### config.mk
export PLATFORM = ihp-sg13g2
export DESIGN_NAME = mold_seq_ctrl
export DESIGN_NICKNAME = d
export VERILOG_FILES = /design/src/rtl/mold_pkg.sv /design/src/rtl/mold_seq_cmp.sv /design/src/rtl/mold_seq_ctrl.sv
export SDC_FILE = /design/constraint.sdc
export NUM_CORES = 1
export LEC_CHECK = 0
export BUFFER_PORTS_ARGS = -buffer_cell sg13g2_buf_2
export CAP_MARGIN = 40
export CORE_UTILIZATION = 40
export CTS_BUF_LIST = sg13g2_buf_8
export DETAILED_ROUTE_END_ITERATION = 8
export GPL_TIMING_DRIVEN = 0
export SLEW_MARGIN = 20
export SYNTH_ARGS = -nofsm -noshare
export SYNTH_HDL_FRONTEND = slang
export SYNTH_SLANG_ARGS = --single-unit
### constraint.sdc
create_clock -name clk -period 6.8 [get_ports clk]
set_input_delay 0.68 -clock clk [delete_from_list [all_inputs] [get_ports clk]]
set_output_delay 0.68 -clock clk [all_outputs]
set_load 0.02 [all_outputs]
### src/rtl/mold_pkg.sv
// Shared widths, protocol constants and state encoding for the MoldUDP64 sequencing controller.
package mold_pkg;

  localparam int SID_W = 80;
  localparam int SEQ_W = 64;
  localparam int ML_W  = 16;

  localparam logic [ML_W-1:0] MOLD_CNT_EOS = 16'hFFFF;
  localparam logic [ML_W-1:0] MOLD_CNT_HB  = 16'h0000;

  typedef enum logic [1:0] {
    UNLOCKED = 2'd0,
    IDLE     = 2'd1,
    PKT      = 2'd2,
    EOS      = 2'd3
  } mold_state_e;

  function automatic logic [31:0] sat_inc32(input logic [31:0] v);
    return (v == 32'hFFFF_FFFF) ? v : (v + 32'd1);
  endfunction

endpackage

### src/rtl/mold_seq_cmp.sv
// Unsigned magnitude compare of a and b, plus |a-b| clamped to cap.
module mold_seq_cmp #(
  parameter int W  = 64,
  parameter int CW = 16
) (
  input  logic [W-1:0]  a,
  input  logic [W-1:0]  b,
  input  logic [CW-1:0] cap,
  output logic          gt,
  output logic          lt,
  output logic [CW-1:0] min_diff
);

  logic [W-1:0] diff_s;

  // Magnitude compare and clamped absolute difference
  always_comb begin
    gt     = (a > b);
    lt     = (a < b);
    diff_s = gt ? (a - b) : (b - a);
    if (diff_s > {{(W-CW){1'b0}}, cap}) begin
      min_diff = cap;
    end else begin
      min_diff = diff_s[CW-1:0];
    end
  end

endmodule

### src/rtl/mold_seq_ctrl.sv
// MoldUDP64 session lock, sequence tracking, forward/drop gating and gap/error reporting.
// Define MOLD_SEQ_STATS_EN to build the saturating statistics counters; otherwise stat ports read 0.
module mold_seq_ctrl
  import mold_pkg::*;
(
  input  logic             clk,
  input  logic             reset,
  input  logic             hdr_v_i,
  input  logic [SID_W-1:0] hdr_sid_i,
  input  logic [SEQ_W-1:0] hdr_seq_i,
  input  logic [ML_W-1:0]  hdr_cnt_i,
  input  logic             msg_end_i,
  input  logic             pkt_end_i,
  output logic             msg_accept_o,
  output logic [SEQ_W-1:0] msg_seq_o,
  output logic             locked_o,
  output logic             eos_o,
  output logic             gap_v_o,
  output logic [SEQ_W-1:0] gap_seq_o,
  output logic [ML_W-1:0]  gap_cnt_o,
  output logic             sid_err_o,
  output logic             trunc_err_o,
  output logic [31:0]      stat_acc_o,
  output logic [31:0]      stat_dup_o,
  output logic [31:0]      stat_gap_o
);

  mold_state_e      state_r, state_n;
  logic [SID_W-1:0] sid_r, sid_n;
  logic [SEQ_W-1:0] expected_r, exp_n, cur_seq_r, cur_n, gap_seq_r, gap_seq_n;
  logic [ML_W-1:0]  remaining_r, rem_n, skip_r, skip_n, gap_cnt_r, gap_cnt_n;
  logic             drop_all_r, drop_n, locked_r, locked_n, eos_r, eos_n;
  logic             gap_v_r, gap_v_n, sid_err_r, sid_err_n, trunc_r, trunc_n;
  logic             accept_r, accept_n, hdr_go_s;
  logic [SEQ_W-1:0] exp_base_s;
  logic             gap_gt_s, gap_lt_s, skip_gt_s, skip_lt_s, cmp_unused_s;
  logic [ML_W-1:0]  gap_min_s, skip_min_s;

  // Before lock the header itself defines the expected sequence, so no gap or skip can arise
  assign exp_base_s = (state_r == UNLOCKED) ? hdr_seq_i : expected_r;

  mold_seq_cmp #(.W(SEQ_W), .CW(ML_W)) u_gap_cmp (
    .a(hdr_seq_i), .b(exp_base_s), .cap(MOLD_CNT_EOS),
    .gt(gap_gt_s), .lt(gap_lt_s), .min_diff(gap_min_s)
  );

  mold_seq_cmp #(.W(SEQ_W), .CW(ML_W)) u_skip_cmp (
    .a(exp_base_s), .b(hdr_seq_i), .cap(hdr_cnt_i),
    .gt(skip_gt_s), .lt(skip_lt_s), .min_diff(skip_min_s)
  );

  assign cmp_unused_s = &{1'b0, gap_lt_s, skip_lt_s};

  // Next-state, counter and pulse computation
  always_comb begin
    state_n   = state_r;
    sid_n     = sid_r;
    exp_n     = expected_r;
    cur_n     = cur_seq_r;
    rem_n     = remaining_r;
    skip_n    = skip_r;
    drop_n    = drop_all_r;
    locked_n  = locked_r;
    eos_n     = eos_r;
    gap_v_n   = 1'b0;
    gap_seq_n = gap_seq_r;
    gap_cnt_n = gap_cnt_r;
    sid_err_n = 1'b0;
    trunc_n   = 1'b0;
    hdr_go_s  = 1'b0;

    case (state_r)
      UNLOCKED: begin
        if (hdr_v_i) begin
          sid_n    = hdr_sid_i;
          locked_n = 1'b1;
          hdr_go_s = 1'b1;
        end else begin
          hdr_go_s = 1'b0;
        end
      end
      IDLE: begin
        hdr_go_s = hdr_v_i;
      end
      PKT: begin
        if (hdr_v_i) begin
          trunc_n  = 1'b1;
          hdr_go_s = 1'b1;
        end else begin
          if (msg_end_i) begin
            cur_n = cur_seq_r + 64'd1;
            rem_n = remaining_r - 16'd1;
            if (skip_r != 16'd0) begin
              skip_n = skip_r - 16'd1;
            end else if (!drop_all_r) begin
              exp_n = expected_r + 64'd1;
            end else begin
              exp_n = expected_r;
            end
            if (remaining_r == 16'd1) begin
              state_n = IDLE;
            end else begin
              state_n = PKT;
            end
          end else begin
            cur_n = cur_seq_r;
          end
          // A tlast that coincides with the final message is a clean finish
          if (pkt_end_i && !(msg_end_i && (remaining_r == 16'd1))) begin
            trunc_n = 1'b1;
            state_n = IDLE;
          end else begin
            trunc_n = 1'b0;
          end
        end
      end
      EOS: begin
        state_n = EOS;
      end
      default: begin
        state_n = UNLOCKED;
      end
    endcase

    if (hdr_go_s) begin
      if ((state_r != UNLOCKED) && (hdr_sid_i != sid_r)) begin
        sid_err_n = 1'b1;
        drop_n    = 1'b1;
        skip_n    = 16'd0;
        rem_n     = hdr_cnt_i;
        cur_n     = hdr_seq_i;
        state_n   = (hdr_cnt_i == MOLD_CNT_HB) ? IDLE : PKT;
      end else begin
        if (gap_gt_s) begin
          gap_v_n   = 1'b1;
          gap_seq_n = exp_base_s;
          gap_cnt_n = gap_min_s;
          exp_n     = hdr_seq_i;
        end else begin
          exp_n     = exp_base_s;
        end
        if (hdr_cnt_i == MOLD_CNT_EOS) begin
          eos_n   = 1'b1;
          state_n = EOS;
        end else if (hdr_cnt_i == MOLD_CNT_HB) begin
          state_n = IDLE;
        end else begin
          drop_n  = 1'b0;
          skip_n  = skip_gt_s ? skip_min_s : 16'd0;
          rem_n   = hdr_cnt_i;
          cur_n   = hdr_seq_i;
          state_n = PKT;
        end
      end
    end else begin
      hdr_go_s = 1'b0;
    end

    accept_n = (state_n == PKT) && !drop_n && (skip_n == 16'd0);
  end

  // Controller state and output registers
  always_ff @(posedge clk) begin
    if (reset) begin
      state_r     <= UNLOCKED;
      sid_r       <= '0;
      expected_r  <= '0;
      cur_seq_r   <= '0;
      remaining_r <= '0;
      skip_r      <= '0;
      drop_all_r  <= 1'b0;
      locked_r    <= 1'b0;
      eos_r       <= 1'b0;
      gap_v_r     <= 1'b0;
      gap_seq_r   <= '0;
      gap_cnt_r   <= '0;
      sid_err_r   <= 1'b0;
      trunc_r     <= 1'b0;
      accept_r    <= 1'b0;
    end else begin
      state_r     <= state_n;
      sid_r       <= sid_n;
      expected_r  <= exp_n;
      cur_seq_r   <= cur_n;
      remaining_r <= rem_n;
      skip_r      <= skip_n;
      drop_all_r  <= drop_n;
      locked_r    <= locked_n;
      eos_r       <= eos_n;
      gap_v_r     <= gap_v_n;
      gap_seq_r   <= gap_seq_n;
      gap_cnt_r   <= gap_cnt_n;
      sid_err_r   <= sid_err_n;
      trunc_r     <= trunc_n;
      accept_r    <= accept_n;
    end
  end

  assign msg_accept_o = accept_r;
  assign msg_seq_o    = cur_seq_r;
  assign locked_o     = locked_r;
  assign eos_o        = eos_r;
  assign gap_v_o      = gap_v_r;
  assign gap_seq_o    = gap_seq_r;
  assign gap_cnt_o    = gap_cnt_r;
  assign sid_err_o    = sid_err_r;
  assign trunc_err_o  = trunc_r;

`ifdef MOLD_SEQ_STATS_EN
  logic [31:0] stat_acc_r, stat_dup_r, stat_gap_r;
  logic        msg_done_s;

  assign msg_done_s = (state_r == PKT) && !hdr_v_i && msg_end_i;

  // Saturating accepted / skipped / gap event counters
  always_ff @(posedge clk) begin
    if (reset) begin
      stat_acc_r <= 32'd0;
      stat_dup_r <= 32'd0;
      stat_gap_r <= 32'd0;
    end else begin
      if (msg_done_s && accept_r) stat_acc_r <= sat_inc32(stat_acc_r);
      if (msg_done_s && (skip_r != 16'd0)) stat_dup_r <= sat_inc32(stat_dup_r);
      if (gap_v_n) stat_gap_r <= sat_inc32(stat_gap_r);
    end
  end

  assign stat_acc_o = stat_acc_r;
  assign stat_dup_o = stat_dup_r;
  assign stat_gap_o = stat_gap_r;
`else
  assign stat_acc_o = 32'd0;
  assign stat_dup_o = 32'd0;
  assign stat_gap_o = 32'd0;
`endif

endmodule
==> results of run 1 <==
per-stage QoR:
stage	TNS, ns	power [W]	std cells
after global placement	0	0.004737	5371
after detailed placement	-204.08	0.004837	5628
final	0	0.006083	5692
after global routing	0	0.006295	5690
after floorplan	0	0.004123	5131
after CTS	0	0.006002	5690
layout by cell type (no fill, tap or decap), types with 19 or more instances in the layout:
| master | netlist | final |
|---|---|---|
| xnor2_1 | 129 | 129 |
| nand3_1 | 155 | 155 |
| nor3_1 | 104 | 104 |
| buf_8 | 18 | 75 |
| a22oi_1 | 92 | 92 |
| nor2_1 | 482 | 482 |
| nor4_1 | 83 | 82 |
| tiehi | 1 | 329 |
| and4_1 | 27 | 27 |
| nand2_1 | 621 | 621 |
| mux2_1 | 64 | 64 |
| nand4_1 | 87 | 87 |
| a21o_1 | 87 | 87 |
| tielo | 1 | 96 |
| buf_1 | 513 | 740 |
| xor2_1 | 168 | 168 |
| and3_1 | 25 | 25 |
| or3_1 | 19 | 19 |
| or2_1 | 51 | 51 |
| o21ai_1 | 439 | 439 |
| a221oi_1 | 81 | 81 |
| buf_2 | 89 | 351 |
| buf_4 | 35 | 43 |
| dfrbpq_1 | 329 | 329 |
| a21oi_1 | 458 | 458 |
| nand2b_1 | 138 | 138 |
| nor2b_1 | 98 | 98 |
| inv_1 | 173 | 176 |
| and2_1 | 91 | 91 |
registers in the layout (all words and copies together) (netlist names), 2 cells and up:
signal       cells
gap_seq_o       64
sid_r           80
state_r          2
expected_r      64
remaining_r     16
gap_cnt_o       16
msg_seq_o       64
skip_r          16
layout make-up:
cell class	instances	area [um2]	area share, %
sequential	329	16120	24.64
inverter	173	941.7	1.440
buffer	656	5509	8.421
clock inverter	5	30.84	0.04716
timing repair buffer	497	4140	6.330
clock buffer	57	1344	2.055
tie	425	3084	4.716
antenna	2	10.89	0.01664
multi-input combinational	3548	34230	52.33
repair_timing:
| item | 4_1_cts | 5_1_grt |
|---|---|---|
| setup endpoints to repair | 242 | 128 |
| resized for setup | 26 | 13 |
| pin swaps | 1 | 2 |
where the power goes:
part	total [W]	switching [W]	internal, W
sequential	0.00285	0.0000546	0.00280
combinational	0.00205	0.00136	0.000688
clock	0.00118	0.000559	0.000620
total	0.00608	0.00197	0.00411
how the worst min path moves through the flow:
stage | from | endpoint | depth (start not counted)
detailed placement | locked_o | locked_o | 2
floorplan | sid_r[0] | sid_r[0] | 2
global placement | locked_o | locked_o | 2
finish | locked_o | locked_o | 2
global route | sid_r[34] | sid_r[34] | 2
CTS | locked_o | locked_o | 2
metal layers:
| metal | vias to the layer above | part of all wire, % |
|---|---|---|
| Metal2 | 17170 | 43 |
| Metal4 | 165 | 10 |
| Metal1 | 17530 | - |
| Metal3 | 2142 | 45 |
| Metal5 | - | 1.2 |
worst reg2reg max path, delay by kind of cell, from the launching register on:
kind            cells  stage delay (ns)
mux                 1             0.18
compound gates      4             0.55
simple gates        9             1.82
flops               1             0.22
buf+inv            22             3.73
logic make-up after synthesis:
kind of cell    after synthesis  synth area share (%)
xor+xnor                    297                 7.590
mux                          66                 2.115
buf+inv                     829                 11.36
simple gates               2026                 30.39
compound gates             1159                 20.15
other cells                   2               0.02555
flops                       329                 28.38
==> results.toml, run 1 <==
[drt]
drc_errors = 0
drt_pre_antenna_iters = 5
wl_mm = 204.7
via_per_inst = 6.501
drtAntennaViolNets = 0
wl_metal3_mm = 92.88
wl_metal2_mm = 88.22
wire_per_inst_um = 35.97
num_vias = 37010
drt_iter0_markers = 3306
wl_metal4_mm = 21.24

[clock_tree]
cts_made_buffers = 51
cts_max_path_buffers = 3
ctsHoldBuffers = 0
cts_sinks = 329
cts_tree = "done"
clk_pin_slew_ns = 0.03
cts_setup_buffers = 0
clkLatencyLatePin_ns = 0.35
clockRootBuffer = "buf_8"
htreeDepth = 3

[synthesis]
synthCells = 4708
seq_area_frac_synth_pct = 28.38
yosysTopAreaCell = "dfrbpq_1"
synth-main-ff-cell = "dfrbpq_1"
netlist_top_cells_area = "dfrbpq_1, nand2_1, a21oi_1"
netlist.area_leader.share_pct = 28.38
synth_seq_cells = 329
ys_types = 40
ys_top_cells_by_count = "nand2_1, buf_1, nor2_1"
syn_area_mm2 = 0.05680
synth_most_common_cell = "nand2_1"
ys_warn_count = 1
syn_area_per_cell_um2 = 12.07

[finish]
syn2layout_area_growth_pct = 15.15
fin_nets = 5846
drive_gt1_share_pct = 8.682
fillers = 9077
fin_util_pct = 46.45
final_area_mm2 = 0.06541

[global_route]
grt_busiest_layer = "Metal2"
antenna_found_initial = 1
first_global_vias = 34830
grt_max_degree = 9
grt-ovfl-total = 0
use_metal4_pct = 2.376
use_metal2_pct = 33.50
grt_pass1_wl_mm = 285.1
grt_use_metal3_pct = 25.00
grt_usage_pct = 15.07

[timing]
worstMarginPinSlew_ns = 0.7765
finalCritPeriodShare_pct = 97.87
slew_headroom_pct = 69.03
timing.final.ws_setup_ns = 0.1450
drv_fanout = 1
setup_viol = 0
hold_violations = 0
rsz0062_at_grt = "false"
min_period_ns = 6.655
clock.fmax_mhz = 150.3
skew_ns = 0.02790
drv_slew = 0
whs_ns = 0.3072

[floorplan]
rows = 99
die_width_um = 411.8
die_h_um = 411.8
die_area_mm2 = 0.1696
start_util_pct = 40.34
ioPinCount = 411
tap_cells = 0
coreArea_mm2 = 0.1408

[placement]
gp_routability_congestion = 0.6561
dpl_worst_slack_ns = -1.609
dp_hpwl_mm = 172.0
port-buffer-count = 240
post_dp_cell_area_mm2 = 0.06392

[worst_hold_path]
hold_class = "flop to flop"

[setup_path]
reg2reg_depth = 36
worstSetupStartpointType = "flop"
required_ns = 6.98
cp_num_cells = 36
worst_setup_path_end_kind = "flop"
crit_type = "flop to flop"
critical_path.top_delay_family = "buffers and inverters"
critPathLaunch = "state_r[0]"
crit_end = "msg_accept_o"
timing.rr.end = "msg_accept_o"
cp_num_buf_inv = 22
r2r_start = "state_r[0]"
cp.arrival_ns = 6.83
slowest_stage = "nand4_1"
reg2reg_slack_ns = 0.15
worst-path-max-fanout = 8
timing.critical_path.mode_cell = "buf_2"
slowest_delay_ns = 0.30

[run]
max_cap_violations = 0

[status]
violations = "fanout limit"
status = "finished, violations left"

[power_and_ir_drop]
p_leak_nw = 4905
p_per_area_mw_per_mm2 = 93.00
vdd.ir_drop.worst_v = 0.004069
(Power assumes the default switching activity.)
==> inputs of run 2 (changes only) <==
ABC_AREA = 1   (was not set)
PLACE_DENSITY = 0.68   (was not set)
==> results.toml, run 2 <==
[synthesis]
seq_area_frac_synth_pct = 30.11
synth_most_common_cell = "inv_1"
syn_area_mm2 = 0.05354
netlist.area_leader.share_pct = 30.11
synth-main-ff-cell = "dfrbpq_1"
netlist_top_cells_area = "dfrbpq_1, a21oi_1, o21ai_1"
synth_seq_cells = 329
ys_top_cells_by_count = "inv_1, a21oi_1, o21ai_1"
ys_warn_count = 1
ys_types = 42
yosysTopAreaCell = "dfrbpq_1"
synthCells = 4582
syn_area_per_cell_um2 = 11.68

[drt]
drt_iter0_markers = 2965
wl_mm = 178.1
drc_errors = 0
num_vias = 33830
drt_pre_antenna_iters = 5
drtAntennaViolNets = 0
wire_per_inst_um = 32.53
via_per_inst = 6.180

[setup_path]
worstSetupStartpointType = "flop"
crit_type = "flop to flop"
slowest_delay_ns = 0.21
reg2reg_depth = 51
critPathLaunch = "state_r[1]"
worst-path-max-fanout = 8
r2r_start = "state_r[1]"
slowest_stage = "dfrbpq_1"
required_ns = 7.01
cp.arrival_ns = 6.57
timing.critical_path.mode_cell = "buf_16"
worst_setup_path_end_kind = "flop"

[finish]
layout_common_cells = "inv_1, a21oi_1, o21ai_1"
final_common_cell = "inv_1"
multi_input_area_mm2 = 0.02906
syn2layout_area_growth_pct = 14.77
fillers = 8525
regArea_mm2 = 0.01612
fin_nets = 5632
largest_reg_flops = 80
drive_gt1_share_pct = 13.01
regMostFlops = "sid_r"

[global_route]
grt_pass1_wl_mm = 252.1
grt_usage_pct = 13.99
grt-ovfl-total = 0
first_global_vias = 32000
grt_max_degree = 9
antenna_found_initial = 0

[placement]
dpl_worst_slack_ns = -0.7890
port-buffer-count = 258
gp_routability_congestion = 0.6419
dp_hpwl_mm = 153.6

[timing]
whs_ns = 0.2896
drv_slew = 0
worstMarginPinSlew_ns = 0.4946
hold_violations = 0
setup_viol = 0
slew_headroom_pct = 80.27
timing.final.ws_setup_ns = 0.4380
finalCritPeriodShare_pct = 93.56
rsz0062_at_grt = "false"
skew_ns = 0.03438
drv_fanout = 0
min_period_ns = 6.362
clock.fmax_mhz = 157.2

[power_and_ir_drop]
clockPowerShare_pct = 18.7
intPower_w = 0.004188
p_seq_share_pct = 46.1
swShare_pct = 33.72
p_leak_nw = 4643
vdd.ir_drop.worst_v = 0.004040
comb_power_share_pct = 35.2
p_sw_w = 0.002133
p_per_area_mw_per_mm2 = 102.9

[status]
status = "finished, final reports clean"

[worst_hold_path]
holdPathStages = 2
hold_class = "flop to flop"
holdCritStartpoint = "gap_seq_o[9]"

[clock_tree]
cts_max_path_buffers = 3
htreeDepth = 3
cts_made_buffers = 51
cts_sinks = 329
clkLatencyLatePin_ns = 0.35
clockRootBuffer = "buf_8"
clk_pin_slew_ns = 0.03
cts_tree = "done"
cts_setup_buffers = 0

[floorplan]
tap_cells = 0
die_width_um = 400.8
start_util_pct = 40.39
coreArea_mm2 = 0.1326
ioPinCount = 411
die_area_mm2 = 0.1607
die_h_um = 400.8
rows = 96

[run]
max_cap_violations = 0
-- run 2: area by class of cell --
type / instances / area share [%]
clock inverter: 2 / 0.02953
sequential: 329 / 26.23
antenna: 1 / 0.008859
buffer: 398 / 6.786
clock buffer: 57 / 2.188
inverter: 745 / 6.801
multi-input combinational: 3108 / 47.29
timing repair buffer: 409 / 5.643
tie: 425 / 5.020
-- run 2: per-stage QoR --
stage | power (W) | instance area (um2) | cells | TNS, ns | util (%)
floorplan | 0.004357 | 56610 | 5005 | 0 | -
global placement | 0.004993 | 58950 | 5263 | 0 | 44.47
detailed placement | 0.005089 | 60040 | 5414 | -20.55 | 45.30
CTS | 0.006242 | 61420 | 5473 | 0 | 46.33
global route | 0.006576 | 61440 | 5473 | 0 | 46.35
finish | 0.006325 | 61440 | 5474 | 0 | 46.35
-- run 2: kinds of logic (layout without fill, tap and decap cells) --
family,count (synthesis),in the layout,share of synthesized area [%]
mux,2,2,0.06778
flops,329,329,30.11
simple gates,1622,1622,26.42
compound gates,1319,1319,23.31
other cells,2,426,0.02711
xor+xnor,165,165,4.474
buf+inv,1143,1611,15.59
-- run 2: path summary, 6_finish.rpt --
check | to | slack (ns)
setup / recovery | msg_accept_o | 0.44
hold / removal | gap_seq_o[9] | 0.29
hold reg to reg | gap_seq_o[9] | 0.29
setup reg to reg | msg_accept_o | 0.44
-- run 2: per-layer routing --
layer   routed length [um]  part of all wire, %  GRT usage [%]
Metal5                3074                  1.7         0.6019
Metal4               14040                  7.9          1.141
Metal3               81010                   45          23.29
Metal2               79970                   45          31.66
-- run 2: power by group through the flow --
stage	registers (W)	logic, W	clock network [W]
2_1_floorplan	0.00296	0.00139	0
3_3_place_gp	0.00294	0.00206	0
3_5_place_dp	0.00294	0.00215	0
4_1_cts	0.00291	0.00216	0.00117
5_1_grt	0.00292	0.00240	0.00125
6_report	0.00291	0.00223	0.00118
-- run 2: critical path: cells and delay by family (launching register included) --
family / cells / cell delay [ns]
AOI/OAI and AO/OA: 6 / 0.66
xor gates and xnor gates: 1 / 0.17
buffers and inverters: 24 / 3.06
DFF: 1 / 0.21
and+or+nand+nor: 20 / 2.11
-- run 2: repair_timing --
item,4_1_cts,5_1_grt
pin swaps,0,1
gates resized for setup,6,9
endpoints found under the hold margin,0,0
setup endpoints to repair,93,22
hold buffers,0,0
==> inputs of run 3 (changes only) <==
CELL_PAD_IN_SITES_DETAIL_PLACEMENT = 0   (was not set)
CELL_PAD_IN_SITES_GLOBAL_PLACEMENT = 1   (was not set)
PLACE_DENSITY = 0.85   (was 0.68)
==> results.toml, run 3 (synthesis results as in run 2) <==
[finish]
layout_common_cells = "inv_1, a21oi_1, o21ai_1"
drive_gt1_share_pct = 13.01
syn2layout_area_growth_pct = 14.81
largest_reg_flops = 80
fin_nets = 5633
final_common_cell = "inv_1"
fin_util_pct = 46.37
fillers = 8629
regMostFlops = "sid_r"

[run]
max_cap_violations = 0

[clock_tree]
cts_max_path_buffers = 3
clk_pin_slew_ns = 0.03
cts_made_buffers = 51
ctsHoldBuffers = 0
htreeDepth = 3
cts_sinks = 329
clockRootBuffer = "buf_8"
clkLatencyLatePin_ns = 0.34
cts_tree = "done"

[global_route]
grt-ovfl-total = 0
grt_pass1_wl_mm = 256.5
grt_max_degree = 9
grt_usage_pct = 14.34
antenna_found_initial = 2
first_global_vias = 31840

[setup_path]
timing.critical_path.mode_cell = "buf_16"
worst_setup_path_end_kind = "flop"
timing.rr.end = "msg_accept_o"
slowest_stage = "buf_1"
reg2reg_depth = 50
slowest_delay_ns = 0.28
crit_type = "flop to flop"
reg2reg_slack_ns = 0.35
critical_path.top_delay_family = "buffers and inverters"
worstSetupStartpointType = "flop"
cp_num_buf_inv = 25
required_ns = 7.02
worst-path-max-fanout = 8
cp.arrival_ns = 6.66
r2r_start = "state_r[1]"

[status]
status = "finished, final reports clean"

[timing]
hold_violations = 0
drv_fanout = 0
min_period_ns = 6.446
clock.fmax_mhz = 155.1
whs_ns = 0.2893
finalCritPeriodShare_pct = 94.79
skew_ns = 0.01972
rsz0062_at_grt = "false"
setup_viol = 0
worstMarginPinSlew_ns = 0.5351
slew_headroom_pct = 78.66
drv_slew = 0

[power_and_ir_drop]
p_per_area_mw_per_mm2 = 103.1
comb_power_share_pct = 35.4
swShare_pct = 33.78
clockPowerShare_pct = 18.6
p_sw_w = 0.002141
vdd.ir_drop.worst_v = 0.002918
p_leak_nw = 4624
intPower_w = 0.004191
p_seq_share_pct = 46.0

[floorplan]
rows = 96
ioPinCount = 411
die_width_um = 400.8
die_area_mm2 = 0.1607
coreArea_mm2 = 0.1326
die_h_um = 400.8
start_util_pct = 40.39
tap_cells = 0

[drt]
num_vias = 33640
wire_per_inst_um = 33.25
drt_iter0_markers = 2970
drc_errors = 0
via_per_inst = 6.144
drtAntennaViolNets = 0
drt_pre_antenna_iters = 5
wl_mm = 182.0

[worst_hold_path]
hold_class = "flop to flop"
holdCritStartpoint = "gap_seq_o[6]"
holdPathStages = 2
holdPathEnd = "gap_seq_o[6]"

[placement]
dp_hpwl_mm = 157.4
gp_routability_congestion = 0.6495
port-buffer-count = 258
-- run 3: changes by cell type in the layout (fill, tap and decap cells not counted) --
cell,change
buf_1,+1
buf_2,-1
buf_8,+1
-- run 3: area by class of cell --
| cell class | instances | area [um2] | share of cell area, % |
|---|---|---|---|
| Buffer | 398 | 4169 | 6.784 |
| Inverter | 745 | 4179 | 6.799 |
| Multi-Input combinational cell | 3108 | 29060 | 47.27 |
| Clock buffer | 57 | 1344 | 2.187 |
| Tie cell | 425 | 3084 | 5.018 |
| Antenna cell | 1 | 5.443 | 0.008856 |
| Clock inverter | 2 | 18.14 | 0.02952 |
| Timing Repair Buffer | 410 | 3489 | 5.677 |
| Sequential cell | 329 | 16120 | 26.22 |
-- run 3: power groups by stage --
stage               Clock [W]  Combinational, W  Sequential (W)
global route          0.00125           0.00243         0.00292
floorplan                   0           0.00139         0.00296
detailed placement          0           0.00217         0.00294
CTS                   0.00117           0.00218         0.00291
finish                0.00118           0.00224         0.00291
global placement            0           0.00208         0.00294
-- run 3: per-layer routing --
layer | vias up | routed length (um) | global-route usage (%)
Metal1 | 16360 | - | -
Metal2 | 15500 | 81970 | 32.45
Metal3 | 1652 | 83920 | 24.21
Metal4 | 130 | 13270 | 0.8600
Metal5 | - | 2865 | 0.5296
-- run 3: worst max-delay path by stage --
stage | cells past startpoint | start | endpoint | slack, ns
6_report | 50 | state_r[1] | msg_accept_o | 0.35
3_5_place_dp | 50 | state_r[1] | msg_accept_o | -0.92
2_1_floorplan | 42 | hdr_seq_i[14] | msg_accept_o | 3.29
5_1_grt | 52 | state_r[1] | msg_accept_o | 0.06
4_1_cts | 51 | state_r[1] | msg_accept_o | 0.07
3_3_place_gp | 36 | hdr_seq_i[48] | msg_accept_o | 2.19
-- run 3: per-stage QoR --
step	cells	instance area [um2]	TNS [ns]	total power (W)	worst slack [ns]
detailed placement	5414	60040	-35.94	0.005109	-0.9158
finish	5475	61460	0	0.006336	0.3544
global route	5474	61460	0	0.006596	0.06064
floorplan	5005	56610	0	0.004357	3.292
CTS	5473	61420	0	0.006261	0.07383
global placement	5263	58950	0	0.005019	2.193
-- run 3: worst min-delay path, cell delays in order (launching register included) --
cell	delay [ns]
dfrbpq_1	0.18
inv_1	0.03
a21oi_1	0.05
-- run 3: timing repair --
action,in CTS,in global routing
setup buffers,0,1
pin swaps,0,0
gates resized for setup,8,6
setup endpoints to repair,111,10
